<file path="src/rtl/cache_req_arb2_pkg.sv">
// rtl/cache_req_arb2_pkg.sv - memory message types and arbiter id types shared by cache_req_arb2
package cache_req_arb2_pkg;

    localparam logic [2:0] VC_MEM_REQ_MSG_TYPE_READ   = 3'd0;
    localparam logic [2:0] VC_MEM_REQ_MSG_TYPE_WRITE  = 3'd1;
    localparam logic [2:0] VC_MEM_RESP_MSG_TYPE_READ  = 3'd0;
    localparam logic [2:0] VC_MEM_RESP_MSG_TYPE_WRITE = 3'd1;

    // 4-byte memory request: type, opaque tag, address, length, write data
    typedef struct packed {
        logic [2:0]  msg_type;
        logic [7:0]  opaque;
        logic [31:0] addr;
        logic [1:0]  len;
        logic [31:0] data;
    } mem_req_4B_t;

    // 4-byte memory response: type, opaque tag, test bits, length, read data
    typedef struct packed {
        logic [2:0]  msg_type;
        logic [7:0]  opaque;
        logic [1:0]  test;
        logic [1:0]  len;
        logic [31:0] data;
    } mem_resp_4B_t;

    // Identifies which requester owns an outstanding cache transaction
    typedef logic arb_id_t;

    localparam int ARB_NREQ = 2;

endpackage

</file>
<file path="src/rtl/cache_req_arb2_id_fifo.sv">
// rtl/cache_req_arb2_id_fifo.sv - in-order requester-id FIFO for response routing
//
// Ports:
//   clk, rst            clock, asynchronous active-low reset
//   push, push_id       enqueue an id (ignored when full)
//   pop                 dequeue the head (ignored when empty)
//   head_id             id at the front of the queue
//   full, empty, count  occupancy status (count is registered)
module arb_id_fifo
    import cache_req_arb2_pkg::*;
#(
    parameter int DEPTH = 4,
    parameter int CNT_W = $clog2(DEPTH + 1)
) (
    input  logic             clk,
    input  logic             rst,
    input  logic             push,
    input  arb_id_t          push_id,
    input  logic             pop,
    output arb_id_t          head_id,
    output logic             full,
    output logic             empty,
    output logic [CNT_W-1:0] count
);

    localparam int PTR_W = $clog2(DEPTH);

    arb_id_t          mem [DEPTH];
    logic [PTR_W-1:0] head_ptr;
    logic [PTR_W-1:0] tail_ptr;
    logic             do_push;
    logic             do_pop;

    assign full    = (count == CNT_W'(DEPTH));
    assign empty   = (count == '0);
    assign do_push = push && !full;
    assign do_pop  = pop && !empty;
    assign head_id = mem[head_ptr];

    // DEPTH is a power of two, so pointers wrap by natural overflow
    always_ff @(posedge clk or negedge rst) begin
        if (!rst) begin
            head_ptr <= '0;
            tail_ptr <= '0;
            count    <= '0;
            for (int i = 0; i < DEPTH; i++) begin
                mem[i] <= '0;
            end
        end else begin
            if (do_push) begin
                mem[tail_ptr] <= push_id;
                tail_ptr      <= tail_ptr + PTR_W'(1);
            end
            if (do_pop) begin
                head_ptr <= head_ptr + PTR_W'(1);
            end
            case ({do_push, do_pop})
                2'b10:   count <= count + CNT_W'(1);
                2'b01:   count <= count - CNT_W'(1);
                default: count <= count;
            endcase
        end
    end

endmodule

</file>
<file path="src/rtl/cache_req_arb2.sv">
// rtl/cache_req_arb2.sv - two-requester round-robin arbiter in front of a single cache port
//
// Ports:
//   clk, rst                          clock, asynchronous active-low reset
//   req{0,1}_val/rdy/msg              client request streams
//   resp{0,1}_val/rdy/msg             client response streams
//   cachereq_val/rdy/msg              forwarded request to the cache
//   cacheresp_val/rdy/msg             response from the cache (in request order)
//   inflight                          outstanding request count
//   err_unexp_resp                    sticky flag: cache response with nothing outstanding
module cache_req_arb2
    import cache_req_arb2_pkg::*;
#(
    parameter int DEPTH = 4,
    parameter int CNT_W = $clog2(DEPTH + 1)
) (
    input  logic             clk,
    input  logic             rst,
    input  logic             req0_val,
    output logic             req0_rdy,
    input  mem_req_4B_t      req0_msg,
    output logic             resp0_val,
    input  logic             resp0_rdy,
    output mem_resp_4B_t     resp0_msg,
    input  logic             req1_val,
    output logic             req1_rdy,
    input  mem_req_4B_t      req1_msg,
    output logic             resp1_val,
    input  logic             resp1_rdy,
    output mem_resp_4B_t     resp1_msg,
    output logic             cachereq_val,
    input  logic             cachereq_rdy,
    output mem_req_4B_t      cachereq_msg,
    input  logic             cacheresp_val,
    output logic             cacheresp_rdy,
    input  mem_resp_4B_t     cacheresp_msg,
    output logic [CNT_W-1:0] inflight,
    output logic             err_unexp_resp
);

    logic                prio_ptr;
    logic                lock;
    arb_id_t             lock_id;
    logic                gnt_vld;
    arb_id_t             gnt;
    logic [ARB_NREQ-1:0] req_val;
    logic [ARB_NREQ-1:0] resp_rdy;
    logic                accept;
    logic                stall;
    logic                pop;
    logic                fifo_full;
    logic                fifo_empty;
    arb_id_t             head_id;

    assign req_val  = {req1_val, req0_val};
    assign resp_rdy = {resp1_rdy, resp0_rdy};

    // A stalled request keeps the grant until the cache takes it
    always_comb begin
        gnt_vld = 1'b0;
        gnt     = 1'b0;
        if (lock) begin
            gnt_vld = 1'b1;
            gnt     = lock_id;
        end else if (req0_val && req1_val) begin
            gnt_vld = 1'b1;
            gnt     = prio_ptr;
        end else if (req0_val) begin
            gnt_vld = 1'b1;
            gnt     = 1'b0;
        end else if (req1_val) begin
            gnt_vld = 1'b1;
            gnt     = 1'b1;
        end
    end

    // Outputs are gated by rst so every handshake signal is low during reset
    assign cachereq_val = rst && gnt_vld && req_val[gnt] && !fifo_full;
    assign cachereq_msg = (gnt_vld && gnt) ? req1_msg : req0_msg;
    assign req0_rdy     = rst && gnt_vld && (gnt == 1'b0) && cachereq_rdy && !fifo_full;
    assign req1_rdy     = rst && gnt_vld && (gnt == 1'b1) && cachereq_rdy && !fifo_full;

    assign accept = cachereq_val && cachereq_rdy;
    assign stall  = cachereq_val && !cachereq_rdy;

    always_ff @(posedge clk or negedge rst) begin
        if (!rst) begin
            prio_ptr <= 1'b0;
            lock     <= 1'b0;
            lock_id  <= 1'b0;
        end else if (accept) begin
            prio_ptr <= ~gnt;
            lock     <= 1'b0;
        end else if (stall) begin
            lock     <= 1'b1;
            lock_id  <= gnt;
        end
    end

    // Responses follow request order, so the FIFO head names the owner
    assign resp0_val     = rst && cacheresp_val && !fifo_empty && (head_id == 1'b0);
    assign resp1_val     = rst && cacheresp_val && !fifo_empty && (head_id == 1'b1);
    assign resp0_msg     = cacheresp_msg;
    assign resp1_msg     = cacheresp_msg;
    assign cacheresp_rdy = rst && !fifo_empty && resp_rdy[head_id];
    assign pop           = cacheresp_val && cacheresp_rdy;

    always_ff @(posedge clk or negedge rst) begin
        if (!rst) begin
            err_unexp_resp <= 1'b0;
        end else if (cacheresp_val && fifo_empty) begin
            err_unexp_resp <= 1'b1;
        end
    end

    arb_id_fifo #(
        .DEPTH (DEPTH),
        .CNT_W (CNT_W)
    ) u_id_fifo (
        .clk     (clk),
        .rst     (rst),
        .push    (accept),
        .push_id (gnt),
        .pop     (pop),
        .head_id (head_id),
        .full    (fifo_full),
        .empty   (fifo_empty),
        .count   (inflight)
    );

endmodule

</file>
<file path="config.mk">
export PLATFORM = asap7
export DESIGN_NAME = cache_req_arb2
export DESIGN_NICKNAME = d
export VERILOG_FILES = /design/src/rtl/cache_req_arb2_pkg.sv /design/src/rtl/cache_req_arb2_id_fifo.sv /design/src/rtl/cache_req_arb2.sv
export SDC_FILE = /design/constraint.sdc
export NUM_CORES = 1
export LEC_CHECK = 0
export BUFFER_PORTS_ARGS = -buffer_cell BUFx2_ASAP7_75t_R
export CAP_MARGIN = 20
export CELL_PAD_IN_SITES_DETAIL_PLACEMENT = 1
export CELL_PAD_IN_SITES_GLOBAL_PLACEMENT = 2
export CORE_ASPECT_RATIO = 1.5
export CORE_MARGIN = 1.2
export CORE_UTILIZATION = 15
export CORNER = TC
export CTS_BUF_LIST = BUFx4_ASAP7_75t_R BUFx8_ASAP7_75t_R
export DETAILED_ROUTE_END_ITERATION = 16
export GPL_ROUTABILITY_DRIVEN = 0
export PLACE_DENSITY_LB_ADDON = 0.2
export SLEW_MARGIN = 20
export SYNTH_ARGS = -nofsm -noshare
export SYNTH_HDL_FRONTEND = slang
export SYNTH_SLANG_ARGS = --single-unit
</file>
<file path="constraint.sdc">
# times in ps, capacitances in fF
create_clock -name clk -period 367 [get_ports clk]
set_input_delay 73.4 -clock clk [delete_from_list [all_inputs] [get_ports clk]]
set_output_delay 73.4 -clock clk [all_outputs]
set_load 5 [all_outputs]
</file>
==> impl_results.html <==
<table>
<tr><th>Metric</th><th>Value</th></tr>
<tr><th colspan="2">Clock tree</th></tr>
<tr><td>Worst-case clock buffer depth</td><td>2</td></tr>
<tr><td>CTS root buffer</td><td>BUFx4</td></tr>
<tr><td>CTS Buf Count</td><td>3</td></tr>
<tr><td>Clock slew at reported path FFs</td><td>22 ps</td></tr>
<tr><td>TritonCTS sink count</td><td>15</td></tr>
<tr><td>CTS tree</td><td>done</td></tr>
<tr><td>Skew-Pair Late Insertion Delay</td><td>52 ps</td></tr>
<tr><td>Hold bufs inserted after CTS</td><td>0</td></tr>
<tr><td>CTS H-tree lvls</td><td>1</td></tr>
<tr><th colspan="2">Finish</th></tr>
<tr><td>Multi-input combinational cell area</td><td>22.1 um^2</td></tr>
<tr><td># nets final</td><td>738</td></tr>
<tr><td>Final core utilization</td><td>0.237</td></tr>
<tr><td>Diodes inserted</td><td>0</td></tr>
<tr><td>Final instance area</td><td>54.0 um^2</td></tr>
<tr><td>Leading cell type in the layout, fill and taps excluded</td><td>BUFx2</td></tr>
<tr><td>Layout cell share with drive strength beyond 1</td><td>0.697</td></tr>
<tr><td>Layout Cells excl Fill</td><td>664</td></tr>
<tr><td>Number of filler cells placed in the layout</td><td>1310</td></tr>
<tr><td>Area of all sequential standard cells</td><td>5.69 um^2</td></tr>
<tr><td>Most used cells in the layout excluding fill and tap cells</td><td>BUFx2 (195), AO21x1 (80), AND2x2 (61), BUFx3 (60), AND2x4 (24)</td></tr>
<tr><td>Area overhead of the layout relative to synthesis</td><td>54.0%</td></tr>
<tr><th colspan="2">STA</th></tr>
<tr><td>Transition time at the pin with the least slew margin</td><td>68.1 ps</td></tr>
<tr><td>Worst-case hold slack</td><td>15.8 ps</td></tr>
<tr><td>Fmax achieved</td><td>2600 MHz</td></tr>
<tr><td>Final setup TNS</td><td>-826 ps</td></tr>
<tr><td>Max Transition Viols Final</td><td>0</td></tr>
<tr><td>Remaining max-slew budget at the tightest pin</td><td>0.787</td></tr>
<tr><td>Slack of the critical path</td><td>-16.9 ps</td></tr>
<tr><td>Maximum clock skew at final layout</td><td>3.55 ps</td></tr>
<tr><td>Count of final setup violators</td><td>78</td></tr>
<tr><td>Hold violation total from the final report</td><td>0</td></tr>
<tr><td>Setup repair after global routing missed its margin</td><td>true</td></tr>
<tr><td>Final worst path period need</td><td>384 ps</td></tr>
<tr><td>Post-route fraction of the period consumed by the critical path</td><td>1.05</td></tr>
<tr><th colspan="2">Setup path</th></tr>
<tr><td>R2R Path End</td><td>u_id_fifo.count[2]</td></tr>
<tr><td>Reg-to-reg slack, setup</td><td>47 ps</td></tr>
<tr><td>Highest net fanout along the worst path</td><td>29</td></tr>
<tr><td>Most prevalent standard cell on the critical path</td><td>AND2x2</td></tr>
<tr><td>Maximum cell stage delay along the critical path</td><td>74 ps</td></tr>
<tr><td>Data arrival time at the worst-slack endpoint</td><td>311 ps</td></tr>
<tr><td>Origin of the worst setup path</td><td>lock</td></tr>
<tr><td>Class of the most critical setup path</td><td>reg2out</td></tr>
<tr><td>Startpoint type of the worst setup path</td><td>flop</td></tr>
<tr><td>Worst r2r path cells</td><td>8</td></tr>
<tr><td>Kind of capture point of the worst setup path</td><td>primary output</td></tr>
<tr><td>Required @ worst endpoint</td><td>294 ps</td></tr>
<tr><td>Startpoint of the worst register-to-register path</td><td>lock</td></tr>
<tr><td>Master of the slowest instance on the critical path</td><td>DFFASRHQNx1</td></tr>
<tr><td>Worst path cell trace</td><td>AND2x2 &gt; AO21x2 &gt; BUFx12f &gt; AND2x2 &gt; AO21x1 &gt; BUFx3</td></tr>
<tr><th colspan="2">Placement</th></tr>
<tr><td>Placed cells</td><td>652</td></tr>
<tr><td>Number of buffer cells added on primary ports</td><td>248</td></tr>
<tr><td>Pre-CTS setup slack</td><td>21.7 ps</td></tr>
<tr><td>HPWL reported at the end of detailed placement</td><td>1330 um</td></tr>
<tr><td>Placed instance area</td><td>50.4 um^2</td></tr>
<tr><th colspan="2">Floorplanning</th></tr>
<tr><td>Die span in x</td><td>14.9 um</td></tr>
<tr><td>Placeable core region</td><td>228 um^2</td></tr>
<tr><td>Starting density of the core</td><td>0.154</td></tr>
<tr><td>Number of I/O pins</td><td>390</td></tr>
<tr><td>Site row count</td><td>68</td></tr>
<tr><td>Die ar.</td><td>315 um^2</td></tr>
<tr><td>Die Ht</td><td>21.1 um</td></tr>
<tr><th colspan="2">Status</th></tr>
<tr><td>Failing checks</td><td>negative setup slack</td></tr>
<tr><td>Run status</td><td>finished with violations</td></tr>
<tr><th colspan="2">Synth</th></tr>
<tr><td>Total of flip-flops plus latches after synthesis</td><td>15</td></tr>
<tr><td>Gate Count Post-Synth</td><td>360</td></tr>
<tr><td>Seq/Total Area, Yosys</td><td>0.162</td></tr>
<tr><td>Netlist area before placement</td><td>35.1 um^2</td></tr>
<tr><td>Post-synthesis cell type count</td><td>24</td></tr>
<tr><td>Top-area cell type share of the netlist area</td><td>0.231</td></tr>
<tr><td>Yosys warns</td><td>1</td></tr>
<tr><td>Mean instance size in the synthesized netlist</td><td>0.0975 um^2</td></tr>
<tr><td>Largest area contributor in the synthesized netlist</td><td>BUFx2</td></tr>
<tr><td>Cells taking the most area after synthesis</td><td>BUFx2 (23%), AND2x2 (21%), AO21x1 (20%), DFFASRHQNx1 (16%), OA21x2 (2.0%)</td></tr>
<tr><th colspan="2">Global route</th></tr>
<tr><td>Total routing resource utilization after global routing</td><td>0.0562</td></tr>
<tr><td>Wire length of the first global-routing pass</td><td>2240 um</td></tr>
<tr><td>GRT overflow</td><td>0</td></tr>
<tr><td>Vias in the first global route</td><td>3872</td></tr>
<tr><td>Pin count of the biggest net entering global routing</td><td>42</td></tr>
<tr><th colspan="2">Pwr</th></tr>
<tr><td>Worst voltage drop across the vdd grid</td><td>4970 uV</td></tr>
<tr><td>Power per unit of standard cell area</td><td>21800 nW/um^2</td></tr>
<tr><td>Clock power frac</td><td>0.029</td></tr>
<tr><td>Net switching power</td><td>0.602 mW</td></tr>
<tr><td>Logic pwr share</td><td>0.875</td></tr>
<tr><td>Final total power</td><td>1.18 mW</td></tr>
<tr><td>Internal power component</td><td>0.576 mW</td></tr>
<tr><td>Share of total power consumed by net switching</td><td>0.511</td></tr>
<tr><td>Total leakage power</td><td>46.0 nW</td></tr>
<tr><td>Seq pwr share</td><td>0.096</td></tr>
<tr><th colspan="2">Detailed routing</th></tr>
<tr><td>Remaining antenna violation count</td><td>0</td></tr>
<tr><td>Post-detailed-route DRC marker count</td><td>0</td></tr>
<tr><td>Drt first-iter violations</td><td>74</td></tr>
<tr><td>Vias post-DR</td><td>3649</td></tr>
<tr><td>Post-detailed-routing wire length</td><td>1540 um</td></tr>
<tr><td>Post-DR wirelength/cell</td><td>2.33 um</td></tr>
<tr><td>Via/cell ratio</td><td>5.50</td></tr>
<tr><td>TritonRoute pass-1 iters</td><td>2</td></tr>
<tr><th colspan="2">Flow run</th></tr>
<tr><td>Reported max-cap violation count</td><td>0</td></tr>
<tr><th colspan="2">Min path</th></tr>
<tr><td>Worst hold-check path type</td><td>in2async</td></tr>
</table>
layout make-up:
type	count	share of cell area
tap	136	0.0734
multi-input combinational	221	0.409
sequential	15	0.105
clock buffer	3	0.00566
clock inverter	1	0.00162
inverter	12	0.00971
tie	15	0.0121
timing repair buffer	261	0.383
worst max-delay path by stage:
| stage | to | slack (ps) | cells past startpoint |
|---|---|---|---|
| CTS | cachereq_msg[61] | -16 | 6 |
| detailed placement | cachereq_msg[0] | 22 | 7 |
| global placement | cachereq_msg[29] | 23 | 7 |
| global route | cachereq_msg[26] | -28 | 6 |
| floorplan | cachereq_msg[70] | 54 | 6 |
| finish | cachereq_msg[26] | -17 | 6 |
registers in the layout, summed over array words and instances (netlist names):
| signal | cells |
|---|---|
| prio_ptr | 1 |
| u_id_fifo.tail_ptr | 2 |
| err_unexp_resp | 1 |
| lock_id | 1 |
| u_id_fifo.count | 3 |
| u_id_fifo.head_ptr | 2 |
| u_id_fifo.mem | 4 |
| lock | 1 |
cells in the mapped netlist:
library cell	n
AND2x2	84
AND2x4	1
AND3x1	6
AND4x1	1
AO21x1	81
AO22x1	1
AO32x1	1
AOI21x1	3
BUFx2	111
DFFASRHQNx1	15
INVx1	12
NAND2x1	7
NAND3x1	2
NOR2x1	5
NOR3x1	1
OA211x2	4
OA21x2	7
OAI21x1	3
OR2x4	1
OR3x1	5
TIEHIx1	1
XNOR2x1	3
XNOR2x2	4
XOR2x2	1
logic make-up after synthesis:
family          after synthesis  synth area share
compound gates              100             0.263
other cells                   1           0.00125
buf+inv                     123             0.246
flops                        15             0.162
xor+xnor                      8            0.0378
simple gates                113             0.291
power by group through the flow:
stage | combinational, mW | clock, mW | sequential [mW]
finish | 1.03 | 0.0346 | 0.113
global route | 1.08 | 0.0373 | 0.116
CTS | 1.02 | 0.0357 | 0.115
detailed placement | 0.935 | 0 | 0.117
global placement | 0.932 | 0 | 0.116
floorplan | 0.735 | 0 | 0.111
worst max-delay path, delay by kind of cell, from the launching register on:
family | cells | cell delay, ps
AO/OA/AOI/OAI | 2 | 59
AND/OR/NAND/NOR | 2 | 62
buffers and inverters | 2 | 51
flip-flops | 1 | 74
layer usage:
metal | vias up | global-route usage | wire length, um
M7 | - | 0 | 0
M6 | 0 | 0.00436 | 9
M5 | 34 | 0.0634 | 290
M4 | 286 | 0.0261 | 167
M3 | 284 | 0.0991 | 620
M2 | 1651 | 0.0904 | 455
M1 | 1394 | - | -
what timing repair did:
| item | 4_1_cts | 5_1_grt |
|---|---|---|
| gates cloned | 1 | 1 |
| pin swaps | 12 | 7 |
| setup endpoints to repair | 77 | 80 |
| resized for setup | 73 | 11 |
| setup buffers | 2 | 4 |
(Power assumes the default switching activity.)
